### config.mk
export PLATFORM = ihp-sg13g2
export DESIGN_NAME = id_ex_stage
export DESIGN_NICKNAME = d
export VERILOG_FILES = /design/src/rtl/id_ex_stage.sv
export SDC_FILE = /design/constraint.sdc
export NUM_CORES = 1
export LEC_CHECK = 0
export ABC_AREA = 1
export BUFFER_PORTS_ARGS = -buffer_cell sg13g2_buf_1
export CAP_MARGIN = 10
export CORE_ASPECT_RATIO = 0.7
export CORE_MARGIN = 20
export CORE_UTILIZATION = 51
export DETAILED_ROUTE_END_ITERATION = 16
export PLACE_DENSITY = 0.82
export REMOVE_ABC_BUFFERS = 1
export SLEW_MARGIN = 40
export SYNTH_ARGS = -nofsm -noshare
export SYNTH_HDL_FRONTEND = slang
export SYNTH_SLANG_ARGS = --single-unit
### constraint.sdc
create_clock -name clk -period 1.25 [get_ports clk]
set_clock_uncertainty 0.05 [all_clocks]
set_input_delay 0.125 -clock clk [delete_from_list [all_inputs] [get_ports clk]]
set_output_delay 0.125 -clock clk [all_outputs]
set_load 0.02 [all_outputs]
### src/rtl/id_ex_stage.sv
// ID/EX pipeline register for the pipelined MIPS core: captures decoded operands/control,
// resolves EX/MEM and MEM/WB operand forwarding, and flags load-use hazards back to ID.
module id_ex_stage #(
   parameter int DW = 32,
   parameter int RW = 5
) (
   input  logic          clk,
   input  logic          rstn,
   input  logic          id_valid,
   input  logic [DW-1:0] id_pc,
   input  logic [DW-1:0] id_rd1,
   input  logic [DW-1:0] id_rd2,
   input  logic [DW-1:0] id_imm,
   input  logic [RW-1:0] id_rs,
   input  logic [RW-1:0] id_rt,
   input  logic [RW-1:0] id_rd_dst,
   input  logic [4:0]    id_alu_op,
   input  logic          id_alusrc,
   input  logic          id_regwrite,
   input  logic          id_memread,
   input  logic          id_memwrite,
   input  logic [1:0]    id_wdsel,
   input  logic          stall,
   input  logic          flush,
   input  logic          exmem_regwrite,
   input  logic [RW-1:0] exmem_rd,
   input  logic [DW-1:0] exmem_result,
   input  logic          memwb_regwrite,
   input  logic [RW-1:0] memwb_rd,
   input  logic [DW-1:0] memwb_wdata,
   output logic          ex_valid,
   output logic [DW-1:0] ex_A,
   output logic [DW-1:0] ex_B,
   output logic [4:0]    ex_alu_op,
   output logic [DW-1:0] ex_store_data,
   output logic [DW-1:0] ex_pc,
   output logic [RW-1:0] ex_rd_dst,
   output logic          ex_regwrite,
   output logic          ex_memread,
   output logic          ex_memwrite,
   output logic [1:0]    ex_wdsel,
   output logic          load_use_hazard
);

   logic          r_valid;
   logic [DW-1:0] r_pc;
   logic [DW-1:0] r_rd1;
   logic [DW-1:0] r_rd2;
   logic [DW-1:0] r_imm;
   logic [RW-1:0] r_rs;
   logic [RW-1:0] r_rt;
   logic [RW-1:0] r_rd_dst;
   logic [4:0]    r_alu_op;
   logic          r_alusrc;
   logic          r_regwrite;
   logic          r_memread;
   logic          r_memwrite;
   logic [1:0]    r_wdsel;

   logic [DW-1:0] w_fwd_a;
   logic [DW-1:0] w_fwd_b;

   // NOTE: the default assignment first guarantees every path drives the output, so no latch is inferred.
   always_comb begin
      w_fwd_a = r_rd1;
      if (exmem_regwrite && (exmem_rd != '0) && (exmem_rd == r_rs))
         w_fwd_a = exmem_result;
      else if (memwb_regwrite && (memwb_rd != '0) && (memwb_rd == r_rs))
         w_fwd_a = memwb_wdata;
   end

   always_comb begin
      w_fwd_b = r_rd2;
      if (exmem_regwrite && (exmem_rd != '0) && (exmem_rd == r_rt))
         w_fwd_b = exmem_result;
      else if (memwb_regwrite && (memwb_rd != '0) && (memwb_rd == r_rt))
         w_fwd_b = memwb_wdata;
   end

   // NOTE: non-blocking assignments keep every register sampling pre-edge values, matching real flops.
   always_ff @(posedge clk or negedge rstn) begin
      if (!rstn) begin
         r_valid    <= 1'b0;
         r_pc       <= '0;
         r_rd1      <= '0;
         r_rd2      <= '0;
         r_imm      <= '0;
         r_rs       <= '0;
         r_rt       <= '0;
         r_rd_dst   <= '0;
         r_alu_op   <= '0;
         r_alusrc   <= 1'b0;
         r_regwrite <= 1'b0;
         r_memread  <= 1'b0;
         r_memwrite <= 1'b0;
         r_wdsel    <= '0;
      end else if (flush) begin
         r_valid    <= 1'b0;
         r_alu_op   <= '0;
         r_alusrc   <= 1'b0;
         r_regwrite <= 1'b0;
         r_memread  <= 1'b0;
         r_memwrite <= 1'b0;
         r_wdsel    <= '0;
      end else if (stall) begin
         // Re-capture forwarded operands so a producer retiring mid-stall is not lost.
         r_rd1 <= w_fwd_a;
         r_rd2 <= w_fwd_b;
      end else begin
         r_pc       <= id_pc;
         r_rd1      <= id_rd1;
         r_rd2      <= id_rd2;
         r_imm      <= id_imm;
         r_rs       <= id_rs;
         r_rt       <= id_rt;
         r_rd_dst   <= id_rd_dst;
         r_valid    <= id_valid;
         r_alu_op   <= id_valid ? id_alu_op   : 5'b0;
         r_alusrc   <= id_valid ? id_alusrc   : 1'b0;
         r_regwrite <= id_valid ? id_regwrite : 1'b0;
         r_memread  <= id_valid ? id_memread  : 1'b0;
         r_memwrite <= id_valid ? id_memwrite : 1'b0;
         r_wdsel    <= id_valid ? id_wdsel    : 2'b0;
      end
   end

   assign ex_valid        = r_valid;
   assign ex_A            = w_fwd_a;
   assign ex_B            = r_alusrc ? r_imm : w_fwd_b;
   assign ex_alu_op       = r_alu_op;
   assign ex_store_data   = w_fwd_b;
   assign ex_pc           = r_pc;
   assign ex_rd_dst       = r_rd_dst;
   assign ex_regwrite     = r_valid & r_regwrite;
   assign ex_memread      = r_valid & r_memread;
   assign ex_memwrite     = r_valid & r_memwrite;
   assign ex_wdsel        = r_wdsel;
   assign load_use_hazard = r_valid && r_memread && (r_rd_dst != '0) &&
                            ((r_rd_dst == id_rs) || (r_rd_dst == id_rt));

endmodule
==> metrics, run 1 <==
run status finished with violations; violated checks max-fanout violations, negative setup slack; ratio of final minimum period to clock period 169.5%; global-route wire length before repair 112400 µm; Post-Syn Area per Cell 15.15 µm²; slack of the critical path -0.8693 ns; Congestion Overflow GR 0; share of post-route cells with drive strength above 1 21.54%; required time reported for the critical path endpoint 1.45 ns; router iterations before antenna repair 5; arrival time worst endpoint 2.31 ns; routed wire length 87800 µm; nets@finish 2205; static power due to leakage 528.5 nW; min cycle time layout 2.119 ns; number of placed cells counting well taps 1659; count of mapped cells out of synthesis 1071; vias in the first global route 13.26k; Crit Path Class reg2reg; Final Cell Area 0.02842 mm²; later-pin clock latency in the skew report 0.37 ns; number of routed nets with antenna violations 0; DIE HEIGHT 189.3 µm; Setup violations, final 161; vias per inst 7.435; initial cell density of the core 53.14%; initial antenna violation count 0; Initial DRC Count 2266; tapcell count 0; unique cell type count in the Yosys netlist 25; final hold slack 0.05762 ns; Worst setup EP type register; core area 0.03054 mm²; Register-to-Register Path Depth 18; CTS HTree Levels 5; Synth Warn # 1; io pins 380; TritonCTS Buffers 49; final hold vios 0; pins over their fanout limit 1; peak supply drop 13.50 mV; die footprint 0.04792 mm²; cell area power density 662.5 mW/mm²; sequential fraction of the synthesis area 46.79%; dominant register cell in the synthesized netlist sg13g2_dfrbpq_1; Avg WL per Cell 44.50 µm; Longest Clk Path Bufs 3; number of antenna repair diodes 0; clock transition time at the flip-flop clock pins of the worst setup and hold paths 0.03 ns; number of max-slew violations in the final report 0; wire length on Metal3 32960 µm; setup repair after global routing missed its margin true; Crit Path Max Fanout 8; placed wire-length estimate 43320 µm; horizontal extent of the die 253.2 µm; TritonCTS sink count 155; num rows 38; clock tree from TritonCTS done; total routing resource utilization after global routing 20.98%; max-cap check violation count 0; number of vias after detailed routing 14.67k; worst relative slew slack 88.15%; upper clock frequency limit 471.9 MHz; slew of the pin with the lowest slew margin 0.2971 ns; share of the core filled with cells in the final layout 93.06%; largest net degree at the start of global routing 17; IO buf count 379; startpoint type of the worst setup path register; PnR Total Power 18.83 mW; flip-flop and latch count after synthesis 155; Area Growth Syn to Fin 75.13%; GP Congestion 0.6575; DR WL Metal4 17790 µm; DRC violation count after routing 0; post-route insts no fill 1973; Hold Crit Class in2async; Clock Root Buffer sg13g2_buf_8; sum of routed wire segments on Metal2 36250 µm; placed cell areas 0.02140 mm²; Netlist Area Pre-Place 0.01623 mm²
-- cells in the mapped netlist, types with 2 or more instances --
master | number | area share, %
sg13g2_nor2_1 | 10 | 0.45
sg13g2_o21ai_1 | 15 | 0.84
sg13g2_buf_8 | 4 | 0.58
sg13g2_a22oi_1 | 66 | 4.4
sg13g2_nor2b_1 | 4 | 0.22
sg13g2_inv_2 | 2 | 0.089
sg13g2_buf_2 | 21 | 1.2
sg13g2_xor2_1 | 10 | 0.89
sg13g2_mux2_1 | 73 | 8.2
sg13g2_a21oi_1 | 4 | 0.22
sg13g2_a221oi_1 | 2 | 0.18
sg13g2_dfrbpq_1 | 155 | 47
sg13g2_nand3_1 | 227 | 13
sg13g2_and2_1 | 64 | 3.6
sg13g2_nand2_2 | 32 | 2.1
sg13g2_buf_1 | 46 | 2.1
sg13g2_nor3_1 | 4 | 0.22
sg13g2_nand2_1 | 252 | 11
sg13g2_nor4_1 | 2 | 0.13
sg13g2_buf_4 | 5 | 0.45
sg13g2_inv_1 | 55 | 1.8
sg13g2_xnor2_1 | 15 | 1.3
-- power breakdown --
group	total, mW	internal (mW)	switching [mW]
combinational	5.04	2.48	2.56
sequential	7.90	7.50	0.397
clock	5.89	3.81	2.08
total	18.8	13.8	5.04
-- layout make-up --
type                       instances  area, µm²
clock buffer                      49       1504
clock inverter                     5      27.22
fill                             608       2121
inverter                          57      348.4
multi-input combinational        783       7904
sequential                       155       7619
timing repair buffer             924      11020
-- sequential cells by signal (all words and copies together), names as in the netlist --
register / flops
r_alusrc: 1
r_imm: 32
r_rs: 5
r_rd1: 32
r_rt: 5
ex_pc: 32
r_memread: 1
ex_alu_op: 5
r_rd2: 32
ex_wdsel: 2
r_regwrite: 1
r_memwrite: 1
ex_valid: 1
ex_rd_dst: 5
-- critical path, stage by stage (launching register included) --
cell and delay, ns:
sg13g2_dfrbpq_2 0.22, sg13g2_xnor2_1 0.10, sg13g2_nand3_1 0.16, sg13g2_nor2b_2 0.11
sg13g2_buf_1 0.15, sg13g2_buf_8 0.11, sg13g2_buf_16 0.08, sg13g2_nand3_1 0.08
sg13g2_nand3_1 0.13, sg13g2_buf_1 0.10, sg13g2_buf_1 0.06, sg13g2_buf_1 0.07
sg13g2_buf_1 0.08, sg13g2_buf_1 0.07, sg13g2_buf_1 0.07, sg13g2_buf_1 0.08
sg13g2_buf_1 0.09, sg13g2_nand3_1 0.10, sg13g2_nand2_1 0.08
-- routing by layer --
layer / part of all wire [%] / GRT usage [%]
Metal2: 41 / 52.15
Metal4: 20 / 6.534
Metal5: 0.90 / 0.4368
Metal3: 38 / 28.27
-- per-stage QoR --
step,TNS [ns],setup slack [ns]
final,-86.37,-0.8693
after global routing,-96.15,-0.9395
after CTS,-56.41,-0.5359
after detailed placement,-28.14,-0.2981
after global placement,-21.67,-0.2360
after floorplan,-573.37,-4.043
-- placed cells by master, fill, tap and decap left out, drive strengths merged, types with 4 or more instances in the layout --
cell type	n
nor2	10
nand2	284
a22oi	66
dfrbpq	155
buf	815
mux2	73
dlygate4sd3	158
o21ai	15
a21oi	5
inv	62
nor3	4
nand3	227
and2	64
xnor2	15
nor2b	5
xor2	10
-- path summary, 6_finish.rpt --
check,to,slack (ns),from
hold reg to reg,ex_wdsel[0]$_DFFE_PN0P_,0.26,ex_wdsel[0]$_DFFE_PN0P_
max in group asynchronous,r_rt[3]$_DFFE_PN0P_,0.61,rstn
min in group clk,r_rd1[20]$_DFFE_PN0N_,0.08,exmem_result[20]
setup reg to reg,r_rd2[27]$_DFFE_PN0N_,-0.87,r_rt[2]$_DFFE_PN0P_
hold / removal,r_alusrc$_DFFE_PN0P_,0.06,rstn
setup / recovery,r_rd2[27]$_DFFE_PN0N_,-0.87,r_rt[2]$_DFFE_PN0P_
-- cells by family (layout without fill, tap and decap cells) --
group	after synthesis	in the layout	share of synthesized area, %
AO/OA/AOI/OAI	88	88	5.743
multiplexers	73	73	8.162
XOR/XNOR	25	25	2.236
flip-flops	155	155	46.79
AND/OR/NAND/NOR	597	597	30.87
buffers and inverters	133	1035	6.194
-- timing repair --
| action | 4_1_cts | 5_1_grt |
|---|---|---|
| resized for setup | 238 | 128 |
| cloned | 0 | 0 |
| pin swaps | 48 | 67 |
| hold buffers | 158 | 0 |
| endpoints found under the hold margin | 154 | 0 |
| setup endpoints to repair | 161 | 161 |
| setup buffers | 120 | 72 |
No activity file was read; power rests on OpenSTA's default activity.
==> inputs of run 2 (changes only) <==
--- a/constraint.sdc
+++ b/constraint.sdc
@@ -4,2 +4,2 @@
 set_output_delay 0.125 -clock clk [all_outputs]
-set_load 0.02 [all_outputs]
+set_load 0.005 [all_outputs]
==> run 2 against run 1 <==
The run still ends with max-fanout violations, negative setup slack unresolved; clock power is 2% lower; via count is 6.0% lower; cell area is 4.3% lower; global-route usage is 2.4 points lower; critical path depth is 6 lower; sequential power hardly changed; clock-buffer cell count stayed put; first-iteration DRC count is 21% lower; largest cell class unchanged; largest power group unchanged.
==> metrics, run 2 (synthesized netlist as in run 1, its figures left out) <==
IO buf count 379 (unchanged); num rows 38 (unchanged); routed wire length 78660 µm (-10%); Initial DRC Count 1797 (-21%); largest net degree at the start of global routing 17 (unchanged); arrival time worst endpoint 1.89 ns (-0.42 ns); TritonCTS Buffers 49 (unchanged); min cycle time layout 2.061 ns (-0.05795 ns); router iterations before antenna repair 5 (unchanged); wire length on Metal3 29790 µm (-9.6%); required time reported for the critical path endpoint 1.08 ns (-0.37 ns); number of routed nets with antenna violations 0 (unchanged); violated checks max-fanout violations, negative setup slack; number of antenna repair diodes 0 (unchanged); DIE HEIGHT 189.3 µm (unchanged); io pins 380 (unchanged); max-cap check violation count 0 (unchanged); PnR Total Power 17.44 mW (-7.4%); Worst setup EP type output pin; Longest Clk Path Bufs 3 (unchanged); highest-count cells in the layout ignoring fill and taps sg13g2_buf_1 (538), sg13g2_nand3_1 (227), sg13g2_nand2_1 (201); CTS HTree Levels 5 (unchanged); placed wire-length estimate 43260 µm (-0.13%); clock tree from TritonCTS done; final hold vios 0 (unchanged); Avg WL per Cell 40.11 µm (-9.9%); setup repair after global routing missed its margin true; horizontal extent of the die 253.2 µm (unchanged); number of max-slew violations in the final report 0 (unchanged); later-pin clock latency in the skew report 0.38 ns (about the same); DR WL Metal4 14120 µm (-21%); cell area power density 640.9 mW/mm² (-3.3%); startpoint type of the worst setup path register; DRC violation count after routing 0 (unchanged); Area Growth Syn to Fin 67.66%; ratio of final minimum period to clock period 164.9% (-4.6 points); Setup violations, final 161 (unchanged); nets@finish 2193 (-0.54%); post-route insts no fill 1961 (-0.61%); Congestion Overflow GR 0 (unchanged); pins over their fanout limit 1 (unchanged); core area 0.03054 mm² (unchanged); share of the core filled with cells in the final layout 89.09% (-4.0 points); slew of the pin with the lowest slew margin 0.2903 ns (-0.006804 ns); Crit Path Max Fanout 8 (unchanged); number of placed cells counting well taps 1658 (-0.060%); vias in the first global route 12.31k (-7.2%); initial cell density of the core 53.14% (unchanged); tapcell count 0 (unchanged); global-route wire length before repair 100500 µm (-11%); GP Congestion 0.6476 (-1.5%); TritonCTS sink count 155 (unchanged); clock transition time at the flip-flop clock pins of the worst setup and hold paths 0.03 ns (about the same); run status finished with violations; worst relative slew slack 88.42% (+0.27 points); Crit Path Class reg2out; final sum of negative setup slack -83.90 ns (+2.467 ns); upper clock frequency limit 485.1 MHz (+2.8%); sum of routed wire segments on Metal2 33940 µm (-6.4%); die footprint 0.04792 mm² (unchanged); vias per inst 7.030 (-5.5%); Clock Root Buffer sg13g2_buf_8; total routing resource utilization after global routing 18.62% (-2.4 points); most frequent standard cell in the layout excluding fill and tap cells sg13g2_buf_1; slack of the critical path -0.8113 ns (+0.05795 ns); peak supply drop 22.72 mV (+68%); initial antenna violation count 0 (unchanged); number of vias after detailed routing 13.79k (-6.0%); share of post-route cells with drive strength above 1 19.17% (-2.4 points); filler cell count 769 (+26%); static power due to leakage 549.6 nW (+4.0%); pre-CTS setup slack -0.2367 ns (+0.06145 ns); Hold Crit Class in2reg
## run 2: final timing paths
kind,from,end,slack (ns),cells past startpoint
setup reg to reg,r_rt[1]$_DFFE_PN0P_,r_rd2[27]$_DFFE_PN0N_,-0.57,13
min in group asynchronous,rstn,r_rd1[17]$_DFFE_PN0N_,0.10,3
max in group asynchronous,rstn,r_imm[21]$_DFFE_PN0P_,0.62,3
hold reg to reg,ex_alu_op[1]$_DFFE_PN0P_,ex_alu_op[1]$_DFFE_PN0P_,0.26,2
hold / removal,id_valid,ex_alu_op[3]$_DFFE_PN0P_,0.05,4
setup / recovery,r_rt[1]$_DFFE_PN0P_,ex_B[27],-0.81,12
## run 2: timing repair
| item | 4_1_cts | 5_1_grt |
|---|---|---|
| hold buffers | 158 | 0 |
| endpoints found under the hold margin | 154 | 0 |
| setup buffers | 40 | 99 |
| gates resized for setup | 97 | 183 |
| pin swaps | 23 | 88 |
| endpoints found under the setup margin | 160 | 161 |
## run 2: where the power goes
| part | internal, mW | switching, mW |
|---|---|---|
| clock | 3.81 | 1.98 |
| combinational | 1.87 | 1.89 |
| sequential | 7.50 | 0.382 |
| total | 13.2 | 4.25 |
## run 2: cell type report
class,instances,area (µm²),share of cell area [%]
Clock buffer,49,1504,5.528
Clock inverter,5,27.22,0.1000
Timing Repair Buffer,912,9876,36.29
Multi-Input combinational cell,783,7847,28.84
Inverter,57,337.5,1.240
Sequential cell,155,7619,28.00
## run 2: routing by layer
metal / up-vias / part of all wire, % / track usage (%)
Metal4: 128 / 18 / 3.362
Metal2: 6354 / 43 / 46.80
Metal3: 1786 / 38 / 26.80
Metal5: - / 1.0 / 0.1504
Metal1: 5517 / - / -
## run 2: per-stage QoR
stage	hold slack, ns	cell area, µm²
3_5_place_dp	0.2317	20990
3_3_place_gp	0.2267	20990
4_1_cts	0.003649	25740
2_1_floorplan	0.1720	15540
6_report	0.04567	27210
5_1_grt	0.03543	27210
## run 2: worst max-delay path, cell delays in order, from the launching register on
cell and delay [ns]:
sg13g2_dfrbpq_2 0.20, sg13g2_xor2_1 0.12, sg13g2_nor2_1 0.11, sg13g2_nor2b_2 0.18, sg13g2_buf_1 0.12, sg13g2_buf_8 0.08, sg13g2_buf_8 0.07, sg13g2_buf_16 0.07
sg13g2_nand3_1 0.09, sg13g2_nand3_1 0.14, sg13g2_nand3_1 0.16, sg13g2_nand2_1 0.08, sg13g2_buf_2 0.09
==> inputs of run 3 (changes only) <==
CELL_PAD_IN_SITES_DETAIL_PLACEMENT = 1   (was not set)
CELL_PAD_IN_SITES_GLOBAL_PLACEMENT = 1   (was not set)
CORE_UTILIZATION = 39   (was 51)
PLACE_DENSITY = not set   (was 0.82)
PLACE_DENSITY_LB_ADDON = 0.1   (was not set)
SETUP_SLACK_MARGIN = 0.4   (was not set)
==> run 3 against run 2 <==
The flow still finishes with violations (max-fanout violations, negative setup slack); clock-buffer cell count is the same; fmax grew 2.4%; worst hold slack lost 0.016 ns; die area grew 25%; total power grew 1.9%; critical path type unchanged; largest power group unchanged.
==> metrics, run 3 (synthesized netlist as in run 1, its figures left out) <==
run status finished with violations; number of max-slew violations in the final report 0 (unchanged); setup repair after global routing missed its margin true; Hold Path Stages 5 (+1); Setup violations, final 161 (unchanged); Crit Path Max Fanout 6 (-2); GP Congestion 0.5984 (-7.6%); tapcell count 0 (unchanged); router iterations before antenna repair 5 (unchanged); violated checks max-fanout violations, negative setup slack; Hold Crit Class in2reg; end point of the worst hold path r_rd2[20]$_DFFE_PN0N_; cell area power density 633.2 mW/mm² (-1.2%); slack of the critical path -0.7630 ns (+0.04833 ns); number of antenna repair diodes 0 (unchanged); io pins 380 (unchanged); clock transition time at the flip-flop clock pins of the worst setup and hold paths 0.03 ns (about the same); number of vias after detailed routing 12.82k (-7.0%); placed cell areas 0.02124 mm² (+1.2%); worst reg2reg endpoint r_rd2[25]$_DFFE_PN0N_; Area Growth Syn to Fin 72.96%; number of buffers added to fix hold violations after cts 155 (-1.9%); launch instance of the worst register-to-register path r_rt[4]$_DFFE_PN0P_; required time reported for the critical path endpoint 1.08 ns (about the same); routed wire length 79370 µm (+0.91%); Clock Root Buffer sg13g2_buf_8; min cycle time layout 2.013 ns (-0.04833 ns); Worst setup EP type output pin; DRC violation count after routing 0 (unchanged); placed wire-length estimate 46930 µm (+8.5%); core area 0.04048 mm² (+33%); global-route wire length before repair 97340 µm (-3.1%); initial antenna violation count 0 (unchanged); largest net degree at the start of global routing 17 (unchanged); highest-count cells in the layout ignoring fill and taps sg13g2_buf_1 (525), sg13g2_nand3_1 (227), sg13g2_nand2_1 (201); horizontal extent of the die 283.8 µm (+12%); most frequent standard cell in the layout excluding fill and tap cells sg13g2_buf_1; share of post-route cells with drive strength above 1 23.51% (+4.3 points); peak supply drop 12.98 mV (-43%); TritonCTS Buffers 49 (unchanged); static power due to leakage 808.8 nW (+47%); Congestion Overflow GR 0 (unchanged); number of routed nets with antenna violations 0 (unchanged); total routing resource utilization after global routing 14.27% (-4.3 points); initial cell density of the core 40.10% (-13 points); Crit Path Class reg2out; Avg WL per Cell 39.45 µm (-1.7%); upper clock frequency limit 496.8 MHz (+2.4%); CTS HTree Levels 5 (unchanged); hold wc startpoint exmem_result[20]; Initial DRC Count 1053 (-41%); worst relative slew slack 81.68% (-6.7 points); vias in the first global route 12.02k (-2.3%); slew of the pin with the lowest slew margin 0.4594 ns (+0.1691 ns); final sum of negative setup slack -79.97 ns (+3.936 ns); ratio of final minimum period to clock period 161.0% (-3.9 points); final hold vios 0 (unchanged); vias per inst 6.373 (-9.3%); Register-to-Register Path Depth 18 (+5); startpoint type of the worst setup path register; TritonCTS sink count 155 (unchanged); pins over their fanout limit 1 (unchanged); num rows 44 (+16%); nets@finish 2244 (+2.3%); clock tree from TritonCTS done; DIE HEIGHT 210.7 µm (+11%); arrival time worst endpoint 1.84 ns (-0.05 ns); Longest Clk Path Bufs 3 (unchanged); later-pin clock latency in the skew report 0.37 ns (about the same); Final Cell Area 0.02807 mm² (+3.2%); IO buf count 379 (unchanged); FF-to-FF setup slack -0.75 ns (-0.18 ns); die footprint 0.05979 mm² (+25%); max-cap check violation count 0 (unchanged)
## run 3: how the worst max path moves through the flow
stage                   startpoint                  endpoint  slack [ns]
2_1_floorplan                stall  ex_alu_op[0]$_DFFE_PN0P_       -4.04
3_3_place_gp   r_rs[0]$_DFFE_PN0P_                  ex_A[27]       -0.23
3_5_place_dp           memwb_rd[4]                  ex_B[12]       -0.45
4_1_cts        r_rs[2]$_DFFE_PN0P_                  ex_A[24]       -0.57
5_1_grt        r_rt[1]$_DFFE_PN0P_                  ex_B[24]       -0.89
6_report       r_rt[4]$_DFFE_PN0P_                  ex_B[24]       -0.76
## run 3: final cells by class
type	instances	area (µm²)
Clock buffer	49	1504
Clock inverter	5	27.22
Fill cell	2649	12410
Inverter	57	330.2
Multi-Input combinational cell	783	7855
Sequential cell	155	7671
Timing Repair Buffer	963	10680
## run 3: report_power, final
part | internal, mW | switching, mW
clock network | 3.81 | 2.02
logic | 2.14 | 1.91
registers | 7.53 | 0.358
total | 13.5 | 4.29
## run 3: stage by stage
stage	hold WS (ns)	utilization (%)	total power, mW	std cells	setup slack [ns]
2_1_floorplan	0.1720	-	9.041	995	-4.043
3_3_place_gp	0.2287	52.45	10.37	1650	-0.2258
3_5_place_dp	0.2331	52.47	10.44	1651	-0.4540
4_1_cts	-0.02273	65.23	16.68	1930	-0.5683
5_1_grt	0.02032	69.35	18.28	2012	-0.8861
6_report	0.02981	69.35	17.77	2012	-0.7630
## run 3: repair_timing
| action | in CTS | in global routing |
|---|---|---|
| cloned | 0 | 0 |
| hold endpoints to repair | 154 | 2 |
| setup buffers | 70 | 82 |
| gates resized for setup | 129 | 227 |
| pin swaps | 27 | 66 |
| endpoints found under the setup margin | 172 | 212 |
## run 3: worst max-delay path, stage by stage, from the launching register on
cell and delay (ns):
sg13g2_dfrbpq_2 0.21, sg13g2_xnor2_1 0.12, sg13g2_nand3_1 0.13, sg13g2_nor2b_2 0.13
sg13g2_nand2_2 0.11, sg13g2_buf_8 0.12, sg13g2_buf_1 0.09, sg13g2_buf_2 0.09
sg13g2_nand2_2 0.03, sg13g2_nand3_1 0.17, sg13g2_nand3_1 0.10, sg13g2_nand2_1 0.07
sg13g2_buf_2 0.09
## run 3: per-layer routing
layer	share of wire, %	global-route usage, %	vias to the layer above	wire length, µm
Metal1	-	-	5629	-
Metal4	7.2	0.3532	30	5728
Metal3	38	21.30	731	30360
Metal2	54	37.09	6433	43010
Metal5	0.34	0.08027	-	271
